<file path="config.mk">
export PLATFORM = asap7
export DESIGN_NAME = ipsxe_floating_point_unpack_double_v1_0
export DESIGN_NICKNAME = d
export VERILOG_FILES = /design/src/rtl/ipsxe_floating_point_unpack_double_v1_0.sv
export SDC_FILE = /design/constraint.sdc
export NUM_CORES = 1
export LEC_CHECK = 0
export ABC_AREA = 0
export BUFFER_PORTS_ARGS = -buffer_cell BUFx2_ASAP7_75t_R
export CAP_MARGIN = 15
export CORE_UTILIZATION = 57
export CORNER = WC
export DETAILED_ROUTE_END_ITERATION = 16
export PLACE_DENSITY = 0.94
export SLEW_MARGIN = 20
export SYNTH_ARGS = -nofsm -noshare
export SYNTH_HDL_FRONTEND = slang
export SYNTH_SLANG_ARGS = --single-unit
</file>
<file path="constraint.sdc">
# times in ps, capacitances in fF
create_clock -name i_clk -period 1220 [get_ports i_clk]
set_input_delay 0 -clock i_clk [delete_from_list [all_inputs] [get_ports i_clk]]
set_output_delay 0 -clock i_clk [all_outputs]
set_load 0.5 [all_outputs]
</file>
<file path="src/rtl/ipsxe_floating_point_unpack_double_v1_0.sv">
// Unpacks an IEEE-754 operand into the wide {sign, exp, man} sum word used by the FMA round stage.
// Define IPSXE_FLT_UNPACK_SUBNORM_EN to keep subnormals exact; by default they are flushed to zero.
module ipsxe_floating_point_unpack_double_v1_0 #(
  parameter int EXP_WIDTH = 8,
  parameter int MAN_WIDTH = 23,
  parameter int W_USER    = 1
) (
  input  logic                                   i_clk,
  input  logic                                   i_rst,
  input  logic                                   i_aclken,
  input  logic                                   i_valid,
  output logic                                   o_ready,
  input  logic [EXP_WIDTH+MAN_WIDTH:0]           i_float,
  input  logic [W_USER-1:0]                      i_user,
  output logic                                   o_valid,
  input  logic                                   i_ready,
  output logic [2*(MAN_WIDTH+1)+EXP_WIDTH+2:0]   o_add_out,
  output logic [3:0]                             o_class,
  output logic [W_USER-1:0]                      o_user
);

  localparam int FW = 1 + EXP_WIDTH + MAN_WIDTH;
  localparam int MW = 2 * (MAN_WIDTH + 1) + 1;
  localparam int WW = MW + EXP_WIDTH + 1 + 1;
  localparam int HB = 2 * MAN_WIDTH;
  localparam logic [EXP_WIDTH:0] BIAS = {2'b00, {(EXP_WIDTH-1){1'b1}}};

  // Class vector is {is_nan, is_inf, is_zero, is_subnorm}; all-zero means normal.
  function automatic logic [3:0] classify(input logic [EXP_WIDTH-1:0] e,
                                          input logic [MAN_WIDTH-1:0] f);
    logic e_zero;
    logic e_ones;
    logic f_zero;
    e_zero = (e == {EXP_WIDTH{1'b0}});
    e_ones = (e == {EXP_WIDTH{1'b1}});
    f_zero = (f == {MAN_WIDTH{1'b0}});
    classify = {e_ones & ~f_zero, e_ones & f_zero, e_zero & f_zero, e_zero & ~f_zero};
  endfunction

  logic                   r_s1_valid;
  logic [FW-1:0]          r_s1_float;
  logic [W_USER-1:0]      r_s1_user;
  logic                   r_s2_valid;
  logic [WW-1:0]          r_add_out;
  logic [3:0]             r_class;
  logic [W_USER-1:0]      r_user;

  logic                   w_s1_adv;
  logic                   w_s2_adv;
  logic                   w_sign;
  logic [EXP_WIDTH-1:0]   w_e;
  logic [MAN_WIDTH-1:0]   w_f;
  logic [3:0]             w_cls;
  logic [EXP_WIDTH:0]     w_exp;
  logic [MW-1:0]          w_man;

  assign w_s2_adv = ~r_s2_valid | i_ready;
  assign w_s1_adv = ~r_s1_valid | w_s2_adv;
  assign o_ready  = w_s1_adv;

  // Stage-2 word build from the registered operand; bits above HB stay zero as add-stage headroom.
  always_comb begin
    w_exp  = {(EXP_WIDTH+1){1'b0}};
    w_man  = {MW{1'b0}};
    w_sign = r_s1_float[FW-1];
    w_e    = r_s1_float[FW-2 -: EXP_WIDTH];
    w_f    = r_s1_float[MAN_WIDTH-1:0];
    w_cls  = classify(w_e, w_f);
    case (w_cls)
      4'b1000: begin
        w_exp                        = {1'b0, w_e} + BIAS;
        w_man[HB]                    = 1'b1;
        w_man[HB-1 -: MAN_WIDTH]     = w_f | {1'b1, {(MAN_WIDTH-1){1'b0}}};
      end
      4'b0100: begin
        w_exp     = {1'b0, w_e} + BIAS;
        w_man[HB] = 1'b1;
      end
      4'b0010: begin
        w_exp = {(EXP_WIDTH+1){1'b0}};
        w_man = {MW{1'b0}};
      end
      4'b0001: begin
`ifdef IPSXE_FLT_UNPACK_SUBNORM_EN
        // Hidden bit left clear; the round stage renormalises by leading-zero count.
        w_exp                    = BIAS + {{EXP_WIDTH{1'b0}}, 1'b1};
        w_man[HB-1 -: MAN_WIDTH] = w_f;
`else
        w_exp = {(EXP_WIDTH+1){1'b0}};
        w_man = {MW{1'b0}};
`endif
      end
      default: begin
        w_exp                    = {1'b0, w_e} + BIAS;
        w_man[HB]                = 1'b1;
        w_man[HB-1 -: MAN_WIDTH] = w_f;
      end
    endcase
  end

  // Stage 1: capture operand and sideband whenever the stage can advance.
  always_ff @(posedge i_clk) begin
    if (i_rst) begin
      r_s1_valid <= 1'b0;
      r_s1_float <= {FW{1'b0}};
      r_s1_user  <= {W_USER{1'b0}};
    end else if (i_aclken && w_s1_adv) begin
      r_s1_valid <= i_valid;
      if (i_valid) begin
        r_s1_float <= i_float;
        r_s1_user  <= i_user;
      end
    end
  end

  // Stage 2: output register; data only changes when a new valid word moves in.
  always_ff @(posedge i_clk) begin
    if (i_rst) begin
      r_s2_valid <= 1'b0;
      r_add_out  <= {WW{1'b0}};
      r_class    <= 4'b0000;
      r_user     <= {W_USER{1'b0}};
    end else if (i_aclken && w_s2_adv) begin
      r_s2_valid <= r_s1_valid;
      if (r_s1_valid) begin
        r_add_out <= {w_sign, w_exp, w_man};
        r_class   <= w_cls;
        r_user    <= r_s1_user;
      end
    end
  end

  assign o_valid   = r_s2_valid;
  assign o_add_out = r_add_out;
  assign o_class   = r_class;
  assign o_user    = r_user;

endmodule
</file>
* Yosys cells after proc, flatten, opt, wreduce, memory -nomap -nowiden
Cells that the tools add are included.
** Storage, ports and cells
- Bits in writable memories :: 0
- Memory bits (read-only) :: 0
- Register bits after elaboration :: 74
- Memories :: 0
- Bits in latches :: 0
- Logic and storage cells :: 33
** Cells by class
- Reduce and logical (&&, ||, !) cells :: 8
- Bitwise operators :: 9
- Add/sub/neg operators :: 1
- Multiply operators :: 0
- Multiplexer cells :: 3
- Eq/ne operators :: 5
- Divide/modulo/power cells :: 0
- Shifts and indexed selects :: 0
- Magnitude comparators :: 0
** Operators by type and width (count)
- 23-bit one-hot mux with 2 select lines :: 1
- 23-bit zero test :: 1
- 8-bit by 7-bit adder with 9-bit output, second input constant :: 1
- 9-bit two-way mux :: 1
- 8-bit == test, second input constant :: 1
- 8-bit zero test :: 1
- 1-bit bitwise AND :: 4
- 4-bit by 1-bit == test with 1-bit output, second input constant :: 1
- 4-bit by 2-bit == test with 1-bit output, second input constant :: 1
- 4-bit by 3-bit == test with 1-bit output, second input constant :: 1
- 4-bit == test, second input constant :: 1
- 2-bit AND reduction :: 2
- 1-bit inverter :: 3
- 3-bit OR reduction :: 1
- 1-bit logical AND :: 2
- 1-bit OR :: 2
- 2-bit OR reduction :: 1
- 1-bit two-way mux :: 1

* Longest topological paths before layout
Gate-level depths: netlist of the first run.
- Word-level depth :: 6
- Gate-level depth with buffers :: 8
- Mapped depth without buffers :: 5

* Worst setup path after synthesis of the first run
No wires, ideal clock.
- Path kind :: register -> register
- From :: reg r_s1_float[24]
- To :: reg r_add_out[25], in the netlist o_add_out[25]
- Required time :: 1209.1 ps
- Data arrival time :: 416.8 ps
- Buffers on the path :: 2
- Period minus slack after synthesis :: 427.6 ps
- Slack :: 792.4 ps
- Cell stages (with the launch flop) :: 8
- Library setup time :: 10.9 ps
- Path through :: DFFHQNx1 AND4x2 AND4x2 AO21x1 BUFx6f AO211x2 BUFx6f OAI22x1
** Between the ends
- Longest elaborated chain between the ends :: 5
- Elaborated cells on any way between the ends :: 12
- Those cells by class :: eq/ne (5); mux (1); bitwise (4); reduce/logical (2)
** Ends and longest elaborated chain
- from (decl) :: line 41 : logic [FW-1:0] r_s1_float;
- from (signal assigned) :: line 105 : r_s1_float <= {FW{1'b0}};
- from (signal assigned) :: line 110 : r_s1_float <= i_float;
- 8-bit == test or 8-bit zero test (tied branches) :: line 35, 34
- 1-bit bitwise AND :: line 37 : classify = {e_ones & ~f_zero, e_ones & f_zero, e_zero & f_zero, e_zero & ~f_zero};
- 4-bit by 1-bit == test with 1-bit output (tied with other cells) :: line 69 : case (w_cls)
- 3-bit OR reduction (no source line)
- 23-bit one-hot mux with 2 select lines (*) :: line 69
- to (signal assigned) :: line 120 : r_add_out <= {WW{1'b0}};
- to (signal assigned) :: line 126 : r_add_out <= {w_sign, w_exp, w_man};
- to (decl) :: line 44 : logic [WW-1:0] r_add_out;
Every way passes the cells marked *; elsewhere a longest branch is shown, timed or not.
A chain may end at the register's enable or synchronous reset.

* Worst setup path in the final report of the first run
- From :: reg r_s1_float[23]
- To :: reg r_add_out[28], in the netlist o_add_out[28]
Same word-level chain as after synthesis.

==> summary.log, run 1 <==
qor: outcome.run_status complete, no violations
qor: routing.drt_first_pass_iters 2
qor: floorplanning.start_util 0.5961
qor: setup_path.capturing_element_type_of_the_critical_path flop
qor: routing.detailedRoute.firstIterationViolations 67
qor: timing.finalHoldViolCount 0
qor: final_layout.layout.core_utilization 0.7526
qor: clocking.cts_max_level 3
qor: pwr.static_leakage 0.7902 uW
qor: grt.gr-total-overflow 0
qor: synth.synth-xor-area-share 0.01316
qor: setup_path.slowest_delay 140 ps
qor: setup_path.path_common_cell AND4x2_ASAP7_75t_R
qor: grt.grt_use_total 0.09522
qor: timing.finalHoldWorstSlack 6.607 ps
qor: synth.synth_comb_area_leader compound AO/OA/AOI/OAI gates
qor: routing.detailroute.via_count 3,616
qor: routing.drcViolationCount 0
qor: grt.grt_pass1_vias 3,573
qor: setup_path.reg2regPathDepth 5
qor: synth.synthesized_area_fraction_occupied_by_adder_cells 0
qor: clocking.cts-root-buf BUFx2_ASAP7_75t_R
qor: timing.setup_viol 0
qor: setup_path.cp.required 1314 ps
qor: setup_path.critical_path_class flop to flop
qor: pwr.peakVddDrop 815.9 uV
qor: place.finalWeightedCongestion 0.4983
qor: synth.synth_compound_gate_area_share 0.2171
qor: synth.synth.avg_cell_area 0.1311 sq um
qor: timing.finalClockSkew 11.71 ps
qor: final_layout.mostFrequentLayoutCells BUFx2_ASAP7_75t_R (201), DFFHQNx1_ASAP7_75t_R (74), INVx1_ASAP7_75t_R (46)
qor: setup_path.reg2reg_setup_slack 655 ps
qor: setup_path.reg2reg_start r_s1_float[23]
qor: min_path.min_path_type input port to flop
qor: clocking.clkLatencyLatePin 100 ps
qor: timing.totalNegativeSetupSlack 0 ps
qor: timing.maxClockFrequency 1771 MHz
qor: timing.period_minus_slack 564.7 ps
qor: floorplanning.floorplan.die.height 11.25 microns
qor: place.io_buffer_count 78
qor: min_path.whs_endpoint r_s1_valid
qor: setup_path.crit_slowest_cell AO211x2_ASAP7_75t_R
qor: final_layout.antenna-diode-count 0
qor: min_path.hp-start i_aclken
qor: setup_path.cpLargestDelayFamily compound AO/OA/AOI/OAI gates
qor: grt.grt_pass1_wl 1555 microns
qor: min_path.holdPathStages 6
qor: floorplanning.row_count 33
qor: timing.worst_slew_margin_rel 0.2958
qor: floorplanning.boundaryPins 104
qor: synth.netlist_instances 372
qor: pwr.design_power_total 125.8 uW
qor: final_layout.final-seq-area 21.58 sq um
qor: timing.rsz0062_at_grt no
qor: final_layout.multiInputGateArea 18.55 sq um
qor: synth.asyncSetResetFlopFracSynth 0
qor: floorplanning.die_area 126.5 sq um
qor: final_layout.fill_cells 399
qor: final_layout.layout-drive-gt1-share 0.5317
qor: place.hpwlAfterDp 608.8 microns
qor: routing.via_per_inst 6.160
qor: routing.wl_per_cell 1.697 microns
qor: timing.post-route-period-util 0.4629
qor: clocking.ctsLongestPathBuffers 2
qor: setup_path.worst_r2r_endpoint o_add_out[28]
qor: clocking.cts_tree done
qor: final_layout.layout-area-overhead-vs-synth 26.25%
qor: setup_path.critical_path.max_fanout 22
qor: setup_path.timing.critical_path.cells AND4x2 > AND4x2 > AO21x1 > AO211x2 > OAI22x1
qor: clocking.clkSinkCount 74
qor: clocking.clock_buffers_created_by_tritoncts 9
qor: synth.synth_area 48.76 sq um
qor: synth.synth-warning-count 1
qor: clocking.cts.reportedPaths.clkPinSlew 62 ps
qor: timing.timing_worst_slew_pin_value 225.4 ps
qor: clocking.post_cts_resized 0
qor: run.drv_cap 0
qor: final_layout.nNetsFinal 555
qor: routing.routed_wirelength 996 microns
qor: synth.synth_sequential_area_ratio 0.4426
qor: synth.post_synth_and_or_nand_nor_area_fraction 0.1501
qor: grt.largest_net_degree_at_the_start_of_global_routing 50
qor: pwr.power.density 2043 mW/mm^2
qor: synth.synth.ff_latch_count 74
qor: routing.drt.antenna.violating_nets 0
qor: final_layout.leading_cell_type_in_the_layout_fill_and_taps_excluded BUFx2_ASAP7_75t_R
qor: setup_path.cp_startpoint_kind flop
qor: setup_path.arrival 659 ps
qor: floorplanning.fp.dieW 11.25 microns
qor: floorplanning.placeable_core_region 81.79 sq um
qor: synth.yosys.cell_types.count 31
qor: setup_path.cp_num_buf_inv 0
qor: timing.final-max-slew-violation-count 0
qor: synth.postSynth.topFlopCell DFFHQNx1_ASAP7_75t_R
registers in the layout, indices dropped and copies added (netlist names):
name        count
o_class         4
r_s1_valid      1
r_s1_user       1
o_add_out      34
o_valid         1
r_s1_float     32
o_user          1
stage by stage:
| step | std cells | worst slack (ps) | area (sq um) |
|---|---|---|---|
| 6_report | 587 | 655.3 | 61.56 |
| 3_5_place_dp | 457 | 674.9 | 51.06 |
| 4_1_cts | 575 | 649.9 | 60.59 |
| 3_3_place_gp | 457 | 685.4 | 51.06 |
| 5_1_grt | 587 | 641.1 | 61.56 |
| 2_1_floorplan | 396 | 792.4 | 49.81 |
worst max-delay path by stage:
stage,startpoint,slack (ps),endpoint,cells past startpoint
floorplan,r_s1_float[24],792,o_add_out[25],7
global placement,r_s1_float[23],685,o_add_out[42],5
detailed placement,r_s1_float[23],675,o_add_out[34],5
CTS,o_valid,650,r_s1_float[15],5
global route,r_s1_float[23],641,o_add_out[39],5
finish,r_s1_float[23],655,o_add_out[28],5
cell type report:
cell class	instances	share of cell area
Multi-Input combinational cell	165	0.3013
Clock buffer	12	0.02819
Tap cell	66	0.03126
Inverter	47	0.03363
Timing Repair Buffer	195	0.2326
Sequential cell	74	0.3505
Clock inverter	3	0.004737
Tie cell	25	0.01776
logic make-up after synthesis:
logic type             after synthesis
buffers and inverters              132
flip-flops                          74
other                                1
XOR/XNOR                             4
AND/OR/NAND/NOR                     78
AO/OA/AOI/OAI                       83
what timing repair did:
| item | CTS | global route |
|---|---|---|
| hold buffers | 103 | 10 |
| setup buffers | 0 | 0 |
| endpoints found under the setup margin | 0 | 0 |
| hold endpoints to repair | 39 | 5 |
layer usage:
layer	track usage	up-vias	wire length, microns
M1	-	1440	-
M2	0.1753	1902	324
M3	0.2128	211	522
M4	0.03422	63	92
M5	0.03954	0	57
M6	0	0	0
M7	0	-	0
tightest hold or removal path, stage by stage:
cell and delay [ps]:
BUFx2_ASAP7_75t_R 23, BUFx2_ASAP7_75t_R 34, AOI22x1_ASAP7_75t_R 16, BUFx2_ASAP7_75t_R 26, NOR2x1_ASAP7_75t_R 11, BUFx2_ASAP7_75t_R 26
Yosys cell counts (2+ instances only):
cell                   n  area [sq um]
BUFx2_ASAP7_75t_R     78         5.686
DFFHQNx1_ASAP7_75t_R  74         21.58
INVx1_ASAP7_75t_R     47         2.056
NAND2x1_ASAP7_75t_R   38         3.324
OA211x2_ASAP7_75t_R   38         4.432
OAI22x1_ASAP7_75t_R   27         3.937
AND2x2_ASAP7_75t_R     9        0.7873
NOR2x1_ASAP7_75t_R     8        0.6998
OA21x2_ASAP7_75t_R     7        0.7144
AND3x1_ASAP7_75t_R     4        0.3499
AND4x1_ASAP7_75t_R     4        0.4082
AO21x1_ASAP7_75t_R     4        0.3499
BUFx6f_ASAP7_75t_R     4        0.5832
AND4x2_ASAP7_75t_R     3        0.3499
AND5x1_ASAP7_75t_R     3        0.3499
BUFx3_ASAP7_75t_R      3        0.2624
OR3x1_ASAP7_75t_R      3        0.2624
XOR2x2_ASAP7_75t_R     3        0.4811
AOI21x1_ASAP7_75t_R    2        0.2333
NAND3x1_ASAP7_75t_R    2        0.3208
report_power, final:
group	switching (uW)	internal, uW	total [uW]
Sequential	2.71	59.3	62.2
Combinational	7.98	11.3	19.8
Clock	21.1	22.6	43.7
Total	31.8	93.2	126
Note: power is estimated with default switching activity, not from simulation.
==> run 2: changes to the inputs <==
CORE_UTILIZATION = 53   (was 57)
PLACE_DENSITY = 0.89   (was 0.94)
clock period = 550 ps   (was 1220 ps; I/O delays follow)
==> run 2 against run 1 <==
Worst setup slack got worse by 580 ps. Global-route usage is 0.71 points lower. Routed wire length is 3.9% lower. Core utilization decreased by 7.0 points. Via count decreased by 2.4%. Total power is 120% higher. Sequential power is 120% higher. First-iteration DRC count rose by 45%. Non-clock buffer count stayed put. Clock-buffer cell count up 1. Final area rose by 0.14%. Clock skew down 0.71 ps.
==> summary.log, run 2 (same netlist as run 1, synthesis figures left out) <==
qor: timing.finalHoldViolCount 0
qor: floorplanning.floorplan.die.height 11.59 microns
qor: final_layout.layout-area-overhead-vs-synth 26.43%
qor: setup_path.critical_path.max_fanout 22
qor: setup_path.worst_setup_path_startpoint r_s1_float[23]
qor: clocking.cts-root-buf BUFx2_ASAP7_75t_R
qor: timing.maxClockFrequency 2093 MHz
qor: setup_path.worst-path-stages 5
qor: clocking.cts_tree done
qor: clocking.cts_max_level 3
qor: min_path.min_path_type input port to flop
qor: setup_path.slowest_delay 125 ps
qor: grt.globalRoute.busiestLayer M3
qor: setup_path.path_common_cell AND4x2_ASAP7_75t_R
qor: floorplanning.start_util 0.5398
qor: clocking.cts.reportedPaths.clkPinSlew 60 ps
qor: setup_path.cp_num_buf_inv 0
qor: pwr.share_comb_of_total_power 0.157
qor: setup_path.endpoint o_add_out[28]
qor: setup_path.cp_startpoint_kind flop
qor: timing.final-max-slew-violation-count 0
qor: setup_path.timing.critical_path.cells AND4x2 > AND4x2 > AO21x1 > AO211x2 > OAI22x1
qor: routing.wl_per_cell 1.617 microns
qor: setup_path.reg2reg_start r_s1_float[23]
qor: timing.post-route-period-util 0.8685
qor: timing.totalNegativeSetupSlack 0 ps
qor: pwr.cellInternalPower 204.3 uW
qor: pwr.power.switching_fraction 0.2523
qor: setup_path.reg2reg_setup_slack 72 ps
qor: setup_path.arrival 570 ps
qor: floorplanning.placeable_core_region 90.32 sq um
qor: final_layout.layout-drive-gt1-share 0.5326
qor: final_layout.instances_no_fill 592
qor: setup_path.cp.required 642 ps
qor: routing.detailroute.via_count 3,528
qor: timing.setup_viol 0
qor: pwr.power.density 4451 mW/mm^2
qor: final_layout.mostFrequentLayoutCells BUFx2_ASAP7_75t_R (202), DFFHQNx1_ASAP7_75t_R (74), INVx1_ASAP7_75t_R (46)
qor: routing.drt.antenna.violating_nets 0
qor: routing.via_per_inst 5.959
qor: grt.grt_use_total 0.08816
qor: pwr.power_frac_clock 0.341
qor: final_layout.fill_cells 442
qor: grt.grt_pass1_vias 3,551
qor: pwr.design_power_total 274.4 uW
qor: final_layout.nNetsFinal 555
qor: timing.finalClockSkew 11.01 ps
qor: routing.routed_wirelength 957 microns
qor: pwr.seq_power_share 0.501
qor: setup_path.crit_slowest_cell DFFHQNx1_ASAP7_75t_R
qor: place.finalWeightedCongestion 0.5115
qor: outcome.run_status complete, no violations
qor: final_layout.antenna-diode-count 0
qor: grt.largest_net_degree_at_the_start_of_global_routing 67
qor: run.drv_cap 0
qor: floorplanning.die_area 134.4 sq um
qor: grt.grt_pass1_wl 1552 microns
qor: final_layout.max_ffs_per_register 34
qor: setup_path.reg2regPathDepth 5
qor: min_path.holdPathStages 5
qor: grt.gr-usage-m4 0.03894
qor: routing.drcViolationCount 0
qor: setup_path.critical_path_class flop to flop
qor: timing.finalHoldWorstSlack 9.955 ps
qor: pwr.static_leakage 0.7892 uW
qor: clocking.clock_buffers_created_by_tritoncts 9
qor: setup_path.capturing_element_type_of_the_critical_path flop
qor: floorplanning.row_count 35
qor: clocking.clkLatencyLatePin 99 ps
qor: grt.gr-total-overflow 0
qor: pwr.netSwitchingPower 69.23 uW
qor: clocking.ctsLongestPathBuffers 2
qor: clocking.cts_setup_buffers 0
qor: place.io_buffer_count 78
qor: setup_path.cpLargestDelayFamily compound AO/OA/AOI/OAI gates
qor: pwr.peakVddDrop 1827 uV
qor: timing.worst_slew_margin_rel 0.3604
qor: final_layout.leading_cell_type_in_the_layout_fill_and_taps_excluded BUFx2_ASAP7_75t_R
qor: routing.drt_first_pass_iters 5
qor: routing.detailedRoute.firstIterationViolations 97
qor: setup_path.worst_r2r_endpoint o_add_out[28]
qor: clocking.clkSinkCount 74
qor: place.hpwlAfterDp 606.3 microns
qor: floorplanning.boundaryPins 104
qor: timing.period_minus_slack 477.7 ps
qor: timing.rsz0062_at_grt no
qor: grt.groute.layer.m2.usage 0.1751
qor: final_layout.layout.core_utilization 0.6825
qor: grt.use_m3 0.1812
qor: place.placed_cells_incl_taps 463
qor: timing.timing_worst_slew_pin_value 204.7 ps
qor: floorplanning.fp.dieW 11.59 microns
==> run 2: layout make-up <==
type,count,area [sq um],area share
Tap cell,70,2.041,0.03311
Sequential cell,74,21.58,0.3500
Timing Repair Buffer,195,14.33,0.2325
Inverter,47,2.070,0.03359
Tie cell,25,1.094,0.01774
Clock buffer,13,1.706,0.02767
Clock inverter,3,0.2770,0.004494
Multi-Input combinational cell,165,18.55,0.3009
==> run 2: per-stage QoR <==
step	area (sq um)	setup slack [ps]
floorplan	49.81	122.4
global placement	51.42	95.02
detailed placement	51.42	86.40
CTS	60.92	74.79
global route	61.64	58.31
finish	61.64	72.32
==> run 2: timing repair <==
action | 4_1_cts | 5_1_grt
hold buffers | 103 | 10
resized for setup | 0 | 0
endpoints found under the hold margin | 39 | 4
==> run 2: worst min path at each step <==
stage          startpoint            end  slack [ps]
3_5_place_dp      i_valid     r_s1_valid          44
5_1_grt             i_rst  o_add_out[55]           8
4_1_cts        i_float[2]  r_s1_float[2]         -57
2_1_floorplan    i_aclken     r_s1_valid           7
6_report            i_rst  o_add_out[55]          10
3_3_place_gp      i_valid     r_s1_valid          42
==> run 2: worst reg2reg max path, delay by kind of cell (launching register included) <==
kind / cells / stage delay, ps
AND/OR/NAND/NOR: 2 / 154
AO/OA/AOI/OAI: 3 / 194
flip-flops: 1 / 125
==> run 2: power by group through the flow <==
stage / Clock [uW] / Combinational [uW] / Sequential (uW)
6_report: 93.6 / 43.2 / 138
3_3_place_gp: 0 / 30.8 / 143
3_5_place_dp: 0 / 31.2 / 143
2_1_floorplan: 0 / 31.9 / 142
4_1_cts: 93.8 / 41.5 / 137
5_1_grt: 98.6 / 45.5 / 138
==> run 2: routing by layer <==
metal,wire (microns),vias up,part of all wire
M6,0,0,0
M2,332,1798,0.35
M5,53,0,0.055
M3,480,222,0.50
M4,90,67,0.094
M7,0,-,0
M1,-,1441,-
==> run 3: changes to the inputs <==
==> constraint.sdc (replaced) <==
# times in ps, capacitances in fF
create_clock -name i_clk -period 550 [get_ports i_clk]
set_input_delay 110 -clock i_clk [delete_from_list [all_inputs] [get_ports i_clk]]
set_output_delay 110 -clock i_clk [all_outputs]
set_load 0.5 [all_outputs]
==> run 3 against run 2 <==
Flip-flop and latch count did not move. Highest routed layer unchanged. Hold slack gained 23 ps. Clock power up 5.3%. Clock-buffer cell count down 2. Final area shrank 12%. Maximum frequency shrank 1.4%. Critical path depth stayed put.
==> summary.log, run 3 (same netlist as run 1, synthesis figures left out) <==
qor: outcome.run_status complete, no violations
qor: routing.detailedRoute.firstIterationViolations 129
qor: run.drv_cap 0
qor: floorplanning.boundaryPins 104
qor: clocking.clkLatencyLatePin 103 ps
qor: timing.finalHoldViolCount 0
qor: final_layout.layout-area-overhead-vs-synth 10.67%
qor: routing.route.m3.wl 369 microns
qor: routing.drt.antenna.violating_nets 0
qor: final_layout.layout-drive-gt1-share 0.4034
qor: grt.largest_net_degree_at_the_start_of_global_routing 67
qor: setup_path.cp.required 646 ps
qor: timing.finalClockSkew 11.57 ps
qor: routing.via_per_inst 6.269
qor: clocking.cts_hold_repair.buffers 0
qor: final_layout.leading_cell_type_in_the_layout_fill_and_taps_excluded BUFx2_ASAP7_75t_R
qor: grt.gr-total-overflow 0
qor: setup_path.arrival 580 ps
qor: clocking.cts_setup_buffers 0
qor: pwr.peakVddDrop 1757 uV
qor: floorplanning.floorplan.die.height 11.59 microns
qor: clocking.ctsLongestPathBuffers 2
qor: grt.grt_pass1_wl 1314 microns
qor: grt.grt_pass1_vias 2,939
qor: final_layout.max_ffs_per_register 34
qor: grt.grt_use_total 0.07553
qor: setup_path.cp_startpoint_kind flop
qor: clocking.clock_buffers_created_by_tritoncts 9
qor: routing.wl_per_cell 1.699 microns
qor: setup_path.slowest_delay 128 ps
qor: min_path.hp-start i_valid
qor: clocking.cts_tree done
qor: final_layout.mostFrequentLayoutCells BUFx2_ASAP7_75t_R (89), DFFHQNx1_ASAP7_75t_R (74), INVx1_ASAP7_75t_R (46)
qor: floorplanning.die_area 134.4 sq um
qor: floorplanning.start_util 0.5398
qor: setup_path.critical_path.max_fanout 22
qor: setup_path.reg2reg_start r_s1_float[23]
qor: place.io_buffer_count 78
qor: pwr.design_power_total 267.4 uW
qor: clocking.cts_max_level 3
qor: pwr.static_leakage 0.6604 uW
qor: routing.drt_first_pass_iters 3
qor: place.hpwlAfterDp 605.3 microns
qor: final_layout.nNetsFinal 442
qor: floorplanning.fp.dieW 11.59 microns
qor: final_layout.finalInstanceArea 53.96 sq um
qor: routing.detailroute.via_count 3,003
qor: timing.totalNegativeSetupSlack 0 ps
qor: routing.wl_m2 307 microns
qor: routing.drcViolationCount 0
qor: clocking.cts.reportedPaths.clkPinSlew 66 ps
qor: clocking.clkSinkCount 74
qor: timing.final-max-slew-violation-count 0
qor: timing.maxClockFrequency 2065 MHz
qor: setup_path.crit_slowest_cell DFFHQNx1_ASAP7_75t_R
qor: timing.timing_worst_slew_pin_value 194.8 ps
qor: timing.post-route-period-util 0.8805
qor: timing.setup_viol 0
qor: routing.routed-wl-m4 80 microns
qor: setup_path.path_common_cell AND4x2_ASAP7_75t_R
qor: final_layout.antenna-diode-count 0
qor: place.placed_area 51.45 sq um
qor: timing.worst_slew_margin_rel 0.3911
qor: setup_path.timing.critical_path.cells AND4x2 > AND4x2 > AO21x1 > AO211x2 > OAI22x1
qor: setup_path.capturing_element_type_of_the_critical_path flop
qor: timing.period_minus_slack 484.3 ps
qor: setup_path.critical_path_class flop to flop
qor: clocking.cts-root-buf BUFx2_ASAP7_75t_R
qor: pwr.power.density 4956 mW/mm^2
qor: floorplanning.row_count 35
qor: min_path.min_path_type input port to flop
qor: place.finalWeightedCongestion 0.5185
qor: timing.rsz0062_at_grt no
qor: clocking.post_cts_resized 0
qor: final_layout.fill_cells 467
qor: routing.routed.top_layer M5
qor: floorplanning.placeable_core_region 90.32 sq um
qor: routing.routed_wirelength 814 microns
qor: setup_path.worst_setup_path_startpoint r_s1_float[23]
## run 3: cell types whose count changed in the layout (fill, tap and decap cells not counted), sizes merged
cell | before | now
BUF | 208 | 93
CKINVDC | 0 | 2
## run 3: path summary, 6_finish.rpt
| path | endpoint | slack (ps) | cells past startpoint |
|---|---|---|---|
| setup / recovery | o_add_out[41] | 66 | 5 |
| hold / removal | r_s1_valid | 33 | 3 |
| setup reg to reg | o_add_out[41] | 66 | 5 |
| hold reg to reg | o_add_out[26] | 73 | 1 |
## run 3: worst max-delay path: cells and delay by family, from the launching register on
kind               cells  cell delay [ps]
AOI/OAI and AO/OA      3              189
and+or+nand+nor        2              154
DFF                    1              128
## run 3: cell type report
class	instances	area, sq um	share of cell area
timing repair buffer	82	6.124	0.1135
clock inverter	5	0.9769	0.01810
sequential	74	21.58	0.3999
tap	70	2.041	0.03783
tie	25	1.094	0.02026
inverter	47	2.070	0.03837
multi-input combinational	165	18.55	0.3437
clock buffer	11	1.531	0.02837
## run 3: metrics by stage
step	worst slack [ps]	cells	util	hold WS (ps)
after floorplan	122.4	396	-	74.99
after global placement	83.12	463	0.5697	77.49
after detailed placement	75.98	463	0.5697	78.16
after CTS	69.42	479	0.5974	30.61
after global routing	47.88	479	0.5974	26.89
final	65.70	479	0.5974	32.52
## run 3: power by group
| part | switching, uW | internal (uW) | leakage, uW | total [uW] |
|---|---|---|---|---|
| clock | 51.3 | 47.3 | 0.0381 | 98.6 |
| sequential | 5.82 | 132 | 0.195 | 138 |
| combinational | 14.2 | 16.6 | 0.427 | 31.2 |
| total | 71.3 | 196 | 0.660 | 267 |
## run 3: routing by layer
metal  vias up  global-route usage
M4          72             0.03300
M6           0                   0
M3         178              0.1397
M1        1215                   -
M2        1538              0.1616
M5           0             0.03910
M7           -                   0
